--- config.mk ---
export PLATFORM = asap7
export DESIGN_NAME = uop_result_collector_flat
export DESIGN_NICKNAME = d
export VERILOG_FILES = /design/src/rtl/uop_result_collector_if.sv /design/src/rtl/uop_result_collector.sv /design/src/flat_wrapper.sv
export SDC_FILE = /design/constraint.sdc
export NUM_CORES = 1
export LEC_CHECK = 0
export BUFFER_PORTS_ARGS = -buffer_cell BUFx3_ASAP7_75t_R
export CELL_PAD_IN_SITES_DETAIL_PLACEMENT = 0
export CELL_PAD_IN_SITES_GLOBAL_PLACEMENT = 1
export CORE_MARGIN = 1.5
export CORE_UTILIZATION = 32
export CORNER = BC
export CTS_BUF_LIST = BUFx16f_ASAP7_75t_R
export CTS_CLUSTER_DIAMETER = 5
export DETAILED_ROUTE_END_ITERATION = 16
export PLACE_DENSITY = 0.64
export SLEW_MARGIN = 0
export SYNTH_ARGS = -nofsm -noshare
export SYNTH_HDL_FRONTEND = slang
export SYNTH_SLANG_ARGS = --single-unit
--- constraint.sdc ---
# times in ps, capacitances in fF
create_clock -name clk -period 1000 [get_ports clk]
set_clock_uncertainty 15 [all_clocks]
set_input_delay 100 -clock clk [delete_from_list [all_inputs] [get_ports clk]]
set_output_delay 100 -clock clk [all_outputs]
set_load 2 [all_outputs]
--- src/rtl/uop_result_collector_if.sv ---
// Handshake and result bus between the micro-op result collector and its harness.
// The master drives run control, issue requests and the wrapper's dst word; the slave is the collector.
interface uop_result_collector_if #(
  parameter int W     = 64,
  parameter int CNT_W = 16
);
  logic             start_i;
  logic [CNT_W-1:0] num_i;
  logic             issue_valid_i;
  logic             issue_ready_o;
  logic [W-1:0]     dst_i;
  logic             res_valid_o;
  logic [W-1:0]     res_data_o;
  logic [W-1:0]     sig_o;
  logic [CNT_W-1:0] count_o;
  logic             busy_o;
  logic             done_o;

  modport master (
    output start_i, num_i, issue_valid_i, dst_i,
    input  issue_ready_o, res_valid_o, res_data_o, sig_o, count_o, busy_o, done_o
  );

  modport slave (
    input  start_i, num_i, issue_valid_i, dst_i,
    output issue_ready_o, res_valid_o, res_data_o, sig_o, count_o, busy_o, done_o
  );
endinterface

--- src/rtl/uop_result_collector.sv ---
// Supplies the missing valid for the micro-op wrapper: a delay line matched to its latency marks real
// results, which are counted against a programmed target and folded into a rotate-XOR signature.
module uop_result_collector #(
  parameter int          W        = 64,
  parameter int          LAT      = 3,
  parameter int          CNT_W    = 16,
  parameter logic [63:0] SIG_SEED = 64'h0
) (
  input  logic                   clk,
  input  logic                   rst,
  uop_result_collector_if.slave  bus,
  output logic [1:0]             state_dbg
);

  localparam logic [1:0] S_IDLE = 2'd0;
  localparam logic [1:0] S_RUN  = 2'd1;
  localparam logic [1:0] S_DONE = 2'd2;

  localparam logic [W-1:0] SEED = W'(SIG_SEED);

  // Handshake: an issue transfers in a cycle where issue_valid_i and issue_ready_o are both high;
  // ready depends only on registered state, never on issue_valid_i.
  logic [1:0]       state;
  logic [CNT_W-1:0] target;
  logic [CNT_W-1:0] issued;
  logic [CNT_W-1:0] count;
  logic [CNT_W-1:0] count_inc;
  logic [LAT-1:0]   vpipe;
  logic [LAT-1:0]   vpipe_next;
  logic [W-1:0]     sig;
  logic [W-1:0]     res_data;
  logic             res_valid;
  logic             ready;
  logic             accept;
  logic             start_take;
  logic             capture;
  logic             last_capture;

  assign ready        = (state == S_RUN) && (issued < target);
  assign accept       = bus.issue_valid_i && ready;
  assign start_take   = bus.start_i && (state != S_RUN);
  assign capture      = vpipe[LAT-1];
  assign count_inc    = count + CNT_W'(1);
  assign last_capture = capture && (count_inc == target);

  generate
    if (LAT == 1) begin : g_vpipe_single
      assign vpipe_next = accept;
    end else begin : g_vpipe_shift
      assign vpipe_next = {vpipe[LAT-2:0], accept};
    end
  endgenerate

  always_ff @(posedge clk or posedge rst) begin
    if (rst) begin
      state  <= S_IDLE;
      target <= '0;
    end else begin
      case (state)
        S_IDLE, S_DONE: begin
          if (start_take) begin
            target <= bus.num_i;
            state  <= (bus.num_i == '0) ? S_DONE : S_RUN;
          end
        end
        S_RUN: begin
          if (last_capture) state <= S_DONE;
        end
        default: state <= S_IDLE;
      endcase
    end
  end

  // Reset clears the delay line, so wrapper results still draining afterwards are never captured.
  always_ff @(posedge clk or posedge rst) begin
    if (rst) begin
      vpipe  <= '0;
      issued <= '0;
    end else if (start_take) begin
      vpipe  <= '0;
      issued <= '0;
    end else begin
      vpipe <= vpipe_next;
      if (accept) issued <= issued + CNT_W'(1);
    end
  end

  always_ff @(posedge clk or posedge rst) begin
    if (rst) begin
      count     <= '0;
      sig       <= SEED;
      res_data  <= '0;
      res_valid <= 1'b0;
    end else begin
      res_valid <= capture;
      if (start_take) begin
        count <= '0;
        sig   <= SEED;
      end else if (capture) begin
        count    <= count_inc;
        sig      <= {sig[W-2:0], sig[W-1]} ^ bus.dst_i;
        res_data <= bus.dst_i;
      end
    end
  end

  assign bus.issue_ready_o = ready;
  assign bus.res_valid_o   = res_valid;
  assign bus.res_data_o    = res_data;
  assign bus.sig_o         = sig;
  assign bus.count_o       = count;
  assign bus.busy_o        = (state == S_RUN);
  assign bus.done_o        = (state == S_DONE);
  assign state_dbg         = state;

endmodule

--- src/flat_wrapper.sv ---
// flat-port wrapper written by rule: the top's interface ports become plain ports
module uop_result_collector_flat 
#(
  parameter int          W        = 64,
  parameter int          LAT      = 3,
  parameter int          CNT_W    = 16,
  parameter logic [63:0] SIG_SEED = 64'h0
)
  (clk, rst, state_dbg, bus_start_i, bus_num_i, bus_issue_valid_i, bus_dst_i, bus_issue_ready_o, bus_res_valid_o, bus_res_data_o, bus_sig_o, bus_count_o, bus_busy_o, bus_done_o);
  uop_result_collector_if #(.W(W), .CNT_W(CNT_W)) bus_i ();
  input  logic clk;
  input  logic rst;
  output logic [1:0] state_dbg;
  input wire logic [$bits(bus_i.start_i)-1:0] bus_start_i;
  input wire logic [$bits(bus_i.num_i)-1:0] bus_num_i;
  input wire logic [$bits(bus_i.issue_valid_i)-1:0] bus_issue_valid_i;
  input wire logic [$bits(bus_i.dst_i)-1:0] bus_dst_i;
  output wire logic [$bits(bus_i.issue_ready_o)-1:0] bus_issue_ready_o;
  output wire logic [$bits(bus_i.res_valid_o)-1:0] bus_res_valid_o;
  output wire logic [$bits(bus_i.res_data_o)-1:0] bus_res_data_o;
  output wire logic [$bits(bus_i.sig_o)-1:0] bus_sig_o;
  output wire logic [$bits(bus_i.count_o)-1:0] bus_count_o;
  output wire logic [$bits(bus_i.busy_o)-1:0] bus_busy_o;
  output wire logic [$bits(bus_i.done_o)-1:0] bus_done_o;
  assign bus_i.start_i = bus_start_i;
  assign bus_i.num_i = bus_num_i;
  assign bus_i.issue_valid_i = bus_issue_valid_i;
  assign bus_i.dst_i = bus_dst_i;
  assign bus_issue_ready_o = bus_i.issue_ready_o;
  assign bus_res_valid_o = bus_i.res_valid_o;
  assign bus_res_data_o = bus_i.res_data_o;
  assign bus_sig_o = bus_i.sig_o;
  assign bus_count_o = bus_i.count_o;
  assign bus_busy_o = bus_i.busy_o;
  assign bus_done_o = bus_i.done_o;
  uop_result_collector #(.W(W), .LAT(LAT), .CNT_W(CNT_W), .SIG_SEED(SIG_SEED)) u_core (.clk(clk), .rst(rst), .bus(bus_i), .state_dbg(state_dbg));
endmodule
; ---- After elaboration in Yosys (flattened, before gate mapping)
; Cells that the tools add are included.
[word_totals]
mem_bits_rw = 0
inputBits = 84
word_cells = 42
rom_bits = 0
ff_bits = 182
out_inout_bits = 150
latchBits = 0
n_memories = 0
[classes]
mul = 0
div = 0
n_eq_ne = 6
add_sub_neg = 2
n_reduce_logical = 12
shift = 0
magnitude_cmp = 1
bitwise_logic = 2
mux = 11
[op_table]
columns = cell, n
row1 = 2-to-1 mux 64 bit, 2
row2 = 2-to-1 mux 16 bit, 4
row3 = bitwise XOR 64 bit, 1
row4 = adder 16 x 1 -> 16 bit (second input constant), 2
row5 = equality test 16 bit, 1
row6 = logical NOT 16 bit, 1
row7 = < comparator 16 bit, 1
row8 = 2-to-1 mux 2 bit, 3
row9 = != test 2 x 1 -> 1 bit (second input constant), 3
row10 = AND reduction 2 bit, 3
row11 = logical AND 1 bit, 4
row12 = case mux 2 bit (2 select lines), 1
row13 = nonzero test 2 bit, 2
row14 = 2-to-1 mux 3 bit, 1
row15 = equality test 2 x 1 -> 1 bit (second input constant), 1
row16 = equality test 2 bit (second input constant), 1
row17 = logical NOT 2 bit, 1
row18 = OR reduction 2 bit, 1
row19 = inverter 1 bit, 1

; ---- Logic depth before layout (Yosys ltp)
; Gate-level depths: netlist of the first run.
[depth]
depth_word = 5
mapped_depth = 9
mapped_depth_nobuf = 8

; ---- Least setup slack after synthesis of the first run
; OpenSTA, ideal clock, no wires.
[synth_path]
path_kind = register -> register
from = register u_core.count[1] (netlist: u_core.bus.count_o[1])
to = register u_core.state[1] (netlist: u_core.state_dbg[1])
path_buffers = 1
period_less_slack_ps = 294.2
path_stages_with_launch = 9
t_arrival_ps = 264.5
slack_ps = 705.8
setup_ps = 14.7
t_required_ps = 970.3
cell_sequence = DFFASRHQNx1 OR5x1 BUFx6f OR5x2 XNOR2x1 OA222x2 AND5x1 AND5x1 AO22x2
[synth_between]
elab_chain_len = 5
[synth_rtl]
columns = element, line_no
row1 = from (decl), uop_result_collector.sv:26  ; logic [CNT_W-1:0] count;
row2 = from (signal assigned), uop_result_collector.sv:100  ; count <= count_inc;
row3 = adder 16 x 1 -> 16 bit, uop_result_collector.sv:43  ; assign count_inc = count + CNT_W'(1);
row4 = equality test 16 bit, uop_result_collector.sv:44  ; assign last_capture = capture && (count_inc == target);
row5 = logical AND 1 bit, uop_result_collector.sv:44
row6 = != test 2 x 1 -> 1 bit (no source line), -
row7 = AND reduction 2 bit (no source line), -
row8 = to (signal assigned), uop_result_collector.sv:63  ; state <= (bus.num_i == '0) ? S_DONE : S_RUN;
row9 = to (decl), uop_result_collector.sv:23  ; logic [1:0] state;
; No other way between the ends.
; A chain may end at the register's enable or synchronous reset.

; ---- Worst setup path after layout of the first run
[layout_path]
from = register u_core.vpipe[2]
to = register u_core.sig[10] (netlist: u_core.bus.sig_o[10])
[layout_between]
elab_chain_len = 1
[layout_rtl]
columns = element, line_no
row1 = from (decl), uop_result_collector.sv:28  ; logic [LAT-1:0] vpipe;
row2 = from (signal assigned), uop_result_collector.sv:83  ; vpipe <= vpipe_next;
row3 = nonzero test 2 bit (no source line), -
row4 = to (signal assigned), uop_result_collector.sv:101  ; sig <= {sig[W-2:0], sig[W-1]} ^ bus.dst_i;
row5 = to (decl), uop_result_collector.sv:30  ; logic [W-1:0] sig;
; No other way between the ends.

==> results.cfg, run 1 <==
[run_status]
outcome = completed

[synthesis]
syn-mean-instance-area_um2 = 0.142
async_reset_ff_share_pct = 100
synth.distinct_cells = 43
yosys.area_share.adder_pct = 0.177
syn_inst = 1045
synth_compound_area_share_pct = 15.2
synth_seq_area_share_pct = 46.6
synthSimpleGateAreaFrac_pct = 19.9
synth_warnings = 1
ys_ff_latch = 182
syn_area_um2 = 148
synth_xor_area_share_pct = 10.2
synth_comb_area_leader = simple AND/OR/NAND/NOR gates
synthFlopType = DFFASRHQNx1

[floorplan]
die_w_um = 24.5
pin_count = 234
dieHeight_um = 24.5
initial_utilization_pct = 32.3
die-area_um2 = 601
core_area_um2 = 458
std_cell_rows = 79

[grt]
overflow = 0
grt_max_degree = 129
grt_usage_pct = 7.13
grt_pass1_vias = 9532
grt_first_pass_wirelength_um = 5350

[power_and_ir_drop]
p_leak_uw = 0.106
p_int_uw = 656
p_clk_share_pct = 28.4
p_sw_uw = 296
power_frac_comb_pct = 35.8
p_seq_share_pct = 35.7
switching_share_pct = 31.1
p_per_area_mw_per_mm2 = 5180
peakVddDrop_mv = 1.84

[timing]
holdWs_ps = 18.3
rsz0062_at_grt = no
finalSetupViolations = 0
tightest_slew_ps = 286
timing.final.crit_share_pct = 43.4
hold_viol = 0
maxClockFrequency_ghz = 2.30
finalMaxSlewViolations = 0
fin_tns_setup_ps = 0
min_period_ps = 434
relSlewSlack_pct = 10.6
timing.final.ws_setup_ps = 566

[detailed_routing]
drtIter0Drc = 145
viasPerCell = 6.33
wl_m2_um = 1470
wl_per_cell_um = 2.22
wl_m4_um = 308
vias = 10100
drcViolationCount = 0
dr_wl_m3_um = 1580
first_pass_iters = 3
wirelength_um = 3550
ant_nets = 0

[cells_and_area]
syn_to_final_growth_pct = 24.3
layout-drive-gt1-share_pct = 43.0
num_antenna_cells = 0
fillerInstances = 2341
final_area_um2 = 184
final_nets = 1516

[clock_tree]
cts_resized = 0
clk_pin_slew_worst_paths_ps = 10
cts_setup_buffers = 0
htreeDepth = 4
cts_buffer_depth = 2
cts_tree = built
hold_buffers = 0
cts_root_buf = BUFx16f
cts_buffers = 17
clkLatencyLatePin_ps = 50
clock_sinks = 182

[placement]
pre_cts_slack_ps = 584
io_buffers = 233
placed_cell_area_um2 = 178
finalWeightedCongestion = 0.522
dpl.hpwl_um = 2570

[worst_setup_path]
reg2reg_depth = 5
arrival_ps = 461
required_ps = 1027
reg2reg_from = u_core.vpipe[2]
cp-startpoint = u_core.vpipe[2]
cp-end-kind = flip-flop
r2r-end = u_core.bus.sig_o[10]
worstSetupPathType = flip-flop to flip-flop
r2r_slack_ps = 566
cp_max_fo = 66
critPathLaunchType = flip-flop

[min_path]
hp-start = u_core.vpipe[1]
min_to = u_core.vpipe[2]
hold_depth = 1
min_path_type = flip-flop to flip-flop

[flow_run]
maxCapViolCount = 0
worst max path at each step:
stage / end / slack (ps)
5_1_grt: u_core.bus.sig_o[11] / 542
4_1_cts: u_core.bus.sig_o[11] / 583
3_5_place_dp: u_core.bus.sig_o[6] / 584
2_1_floorplan: u_core.bus.count_o[0] / 542
6_report: u_core.bus.sig_o[10] / 566
3_3_place_gp: u_core.bus.sig_o[7] / 586
registers in the layout, indices dropped and copies added (netlist names):
| register | cells |
|---|---|
| u_core.bus.res_valid_o | 1 |
| u_core.bus.count_o | 16 |
| u_core.issued | 16 |
| u_core.bus.res_data_o | 64 |
| u_core.bus.sig_o | 64 |
| u_core.state_dbg | 2 |
| u_core.vpipe | 3 |
| u_core.target | 16 |
kinds of logic after synthesis:
logic type	after synthesis
AND/OR/NAND/NOR	325
buffers and inverters	229
AO/OA/AOI/OAI	212
flip-flops	182
XOR/XNOR	94
adder cells (fa/ha/maj)	2
other	1
final cells by class:
cell class / count / area (µm²) / share of cell area [%]
flip-flops and latches: 182 / 69.0 / 37.5
multi-input cells: 633 / 67.4 / 36.6
repair buffers: 238 / 21.1 / 11.5
tie cells: 182 / 7.96 / 4.33
inverters: 178 / 7.84 / 4.26
clock buffers: 17 / 5.45 / 2.96
well taps: 158 / 4.61 / 2.50
clock inverters: 11 / 0.642 / 0.349
critical path, stage by stage (launching register included):
cell and delay, ps:
DFFASRHQNx1 132, BUFx3 53, INVx2 86, AND2x2 44, AO21x1 16, AND2x2 15
Yosys cell counts, types with 6 or more instances:
| cell type | instances | area share (%) |
|---|---|---|
| AND2x2 | 137 | 8.1 |
| NAND2x1 | 99 | 5.8 |
| DFFASRHQNx1 | 182 | 47 |
| XOR2x2 | 6 | 0.65 |
| OA21x2 | 84 | 5.8 |
| AND3x1 | 19 | 1.1 |
| OR5x1 | 6 | 0.47 |
| OR4x1 | 11 | 0.76 |
| BUFx2 | 49 | 2.4 |
| OR3x1 | 17 | 1.0 |
| NOR2x1 | 8 | 0.47 |
| AO21x1 | 78 | 4.6 |
| OAI21x1 | 11 | 0.87 |
| XNOR2x2 | 87 | 9.4 |
| OA211x2 | 10 | 0.79 |
| INVx1 | 177 | 5.2 |
| OR2x2 | 10 | 0.59 |
metrics by stage:
step	power, µW	cells	utilization, %
after detailed placement	690	1570	38.7
after CTS	965	1598	40.1
after global placement	689	1570	38.7
final	953	1599	40.1
after global routing	989	1599	40.1
after floorplan	596	1226	-
power groups by stage:
stage                     sequential [µW]  clock [µW]  combinational [µW]
after detailed placement              345           0                 344
after CTS                             341         278                 346
after floorplan                       339           0                 257
after global routing                  344         286                 359
after global placement                345           0                 344
final                                 341         271                 341
cell usage in the layout (no fill, tap or decap), drive strengths merged:
cell type / Yosys / layout
AOI21: 4 / 4
OR4: 12 / 12
OA222: 2 / 2
OAI22: 3 / 3
DFFASRHQN: 182 / 182
AO222: 1 / 1
AND4: 3 / 3
NOR2: 8 / 8
AO32: 1 / 1
TIEHI: 1 / 182
OAI21: 11 / 11
OR2: 11 / 11
XNOR2: 88 / 88
NAND2: 99 / 99
BUF: 51 / 255
NOR3: 3 / 3
INV: 178 / 189
AO221: 1 / 1
NAND3: 1 / 1
AOI211: 5 / 5
AO31: 2 / 2
OA21: 84 / 84
AO21: 78 / 78
AND5: 4 / 4
AND2: 137 / 137
AND3: 19 / 19
OR5: 7 / 7
AO22: 6 / 6
OR3: 21 / 21
OA211: 10 / 10
AO211: 3 / 3
MAJ: 2 / 2
XOR2: 6 / 6
AOI22: 1 / 1
layer usage:
metal / GRT usage (%) / share of wire [%]
M3: 13.3 / 44
M4: 2.58 / 8.7
M2: 16.6 / 41
M6: 0 / 0
M7: 0 / 0
M5: 2.73 / 5.7
Note: power is estimated with default switching activity, not from simulation.
==> inputs of run 2 (changes only) <==
- clock period: 1000 -> 440 ps (I/O delays scaled with it)
==> run 2 against run 1 <==
  * The flow now finishes with violations (negative hold slack)
  * Flip-flop and latch count stayed put
  * Wire length up 4.0%
  * Clock power grew 140%
  * Combinational power grew 130%
  * Clock-buffer cell count did not move
  * Register-to-register slack lost 450 ps
  * Critical path depth increased by 2
  * Sequential share of layout area decreased by 1.6 points
  * Core utilization is 1.8 points higher
  * Setup slack got worse by 450 ps
  * Final area grew 4.5%
  * Critical endpoint is now u_core.state_dbg[1]
  * Largest cell class unchanged
==> results.cfg, run 2 (same netlist as run 1, synthesis figures left out) <==
[run_status]
outcome = finished with violations
violations = negative hold slack

[worst_setup_path]
worstSetupPathType = flip-flop to flip-flop
worst_path_most_repeated_cell = AND5x1
required_ps = 459
critPathLaunchType = flip-flop
slowest_delay_ps = 63
reg2reg_depth = 7
path_cells = OR5x1 > OR5x2 > XNOR2x1 > OA222x2 > AND5x1 > AND5x1 > AO22x2
critPathSlowestCell = DFFASRHQNx1
cp-end-kind = flip-flop
arrival_ps = 345
cp_max_fo = 9

[detailed_routing]
drtIter0Drc = 174
first_pass_iters = 4
vias = 10700
viasPerCell = 6.27
wirelength_um = 3690
wl_per_cell_um = 2.17
ant_nets = 0
drcViolationCount = 0

[timing]
finalMaxSlewViolations = 0
tightest_slew_ps = 240
timing.final.crit_share_pct = 74.0
holdWs_ps = -5.56
finalSetupViolations = 0
maxClockFrequency_ghz = 3.07
fin_tns_setup_ps = 0
min_period_ps = 325
rsz0062_at_grt = no
hold_viol = 2
relSlewSlack_pct = 25.1

[power_and_ir_drop]
switching_share_pct = 31.7
p_per_area_mw_per_mm2 = 11500
p_clk_share_pct = 29.1
p_sw_uw = 702
p_seq_share_pct = 34.8
p_int_uw = 1510
power_frac_comb_pct = 36.1
peakVddDrop_mv = 5.49
p_leak_uw = 0.111

[clock_tree]
cts_root_buf = BUFx16f
clock_sinks = 182
cts_buffers = 17
clkLatencyLatePin_ps = 53
cts_buffer_depth = 2
clk_pin_slew_worst_paths_ps = 11
cts_tree = built
htreeDepth = 4

[min_path]
min_path_type = input pin to asynchronous set/reset pin

[cells_and_area]
layout-drive-gt1-share_pct = 47.1
final_common_cell = BUFx3
mostFrequentLayoutCells = BUFx3 (238), DFFASRHQNx1 (182), TIEHIx1 (182)
final_nets = 1618
final_area_um2 = 192
fin_cells = 1705
num_antenna_cells = 0
syn_to_final_growth_pct = 29.8
finish.utilization_pct = 41.9

[floorplan]
dieHeight_um = 24.5
pin_count = 234
die_w_um = 24.5
std_cell_rows = 79
die-area_um2 = 601
core_area_um2 = 458
initial_utilization_pct = 32.3

[grt]
grt_usage_pct = 7.52
grt_pass1_vias = 9876
overflow = 0
grt_max_degree = 72
grt_first_pass_wirelength_um = 5570

[placement]
finalWeightedCongestion = 0.520
io_buffers = 233
dpl.cell_count = 1575
dpl.hpwl_um = 2650
placed_cell_area_um2 = 179

[flow_run]
maxCapViolCount = 0
run 2: cell types whose count changed in the layout (fill, tap and decap cells not counted):
cell / previous run / this run
INVx2: 7 / 9
INVx5: 1 / 4
BUFx16f: 18 / 17
INVx1: 179 / 176
BUFx3: 236 / 238
INVx4: 0 / 2
BUFx2: 0 / 98
BUFx6f: 1 / 3
BUFx24: 0 / 1
run 2: final cells by class:
class                   count  area (µm²)
clock buffers              17        5.45
inverters                 178        7.84
fillers                  2365         266
flip-flops and latches    182        69.0
well taps                 158        4.61
repair buffers            340        28.8
clock inverters            15        1.11
multi-input cells         633        67.4
tie cells                 182        7.96
run 2: final timing paths:
check | start | to | slack (ps)
min in group clk | bus_dst_i[24] | u_core.bus.res_data_o[24] | 3
max in group asynchronous | rst | u_core.bus.sig_o[8] | 315
hold reg to reg | u_core.vpipe[1] | u_core.vpipe[2] | 22
setup reg to reg | u_core.bus.count_o[0] | u_core.state_dbg[1] | 115
hold / removal | rst | u_core.bus.res_data_o[0] | -6
setup / recovery | u_core.bus.count_o[0] | u_core.state_dbg[1] | 115
run 2: worst max-delay path, delay by kind of cell (launching register included):
family / cells / cell delay, ps
AOI/OAI and AO/OA: 2 / 44
xor gates and xnor gates: 1 / 15
DFF: 1 / 63
and+or+nand+nor: 4 / 169
run 2: timing repair:
item,in CTS,in global routing
endpoints found under the hold margin,80,0
hold buffers,98,0
endpoints found under the setup margin,0,0
gates resized for setup,0,0
setup buffers,0,0
run 2: per-stage QoR:
step	total power [µW]	worst slack [ps]	hold WS, ps
2_1_floorplan	1350	37.8	20.7
3_3_place_gp	1570	123	20.8
3_5_place_dp	1570	120	21.5
4_1_cts	2240	116	0.0904
5_1_grt	2310	108	0.964
6_report	2220	115	-5.56
run 2: routing by layer:
layer  vias up  GRT usage, %  wire, µm  share of wire [%]
M1        4075             -         -                  -
M7           -             0         0                  0
M6           0             0         0                  0
M4         147          2.96       308                8.3
M2        6005          17.6      1520                 41
M5           0          2.52       186                5.0
M3         468          14.1      1670                 45
run 2: power groups by stage:
| stage | logic (µW) | clock network, µW | registers [µW] |
|---|---|---|---|
| floorplan | 583 | 0 | 770 |
| global placement | 787 | 0 | 780 |
| detailed placement | 786 | 0 | 782 |
| CTS | 810 | 661 | 772 |
| global route | 842 | 684 | 780 |
| finish | 801 | 645 | 771 |
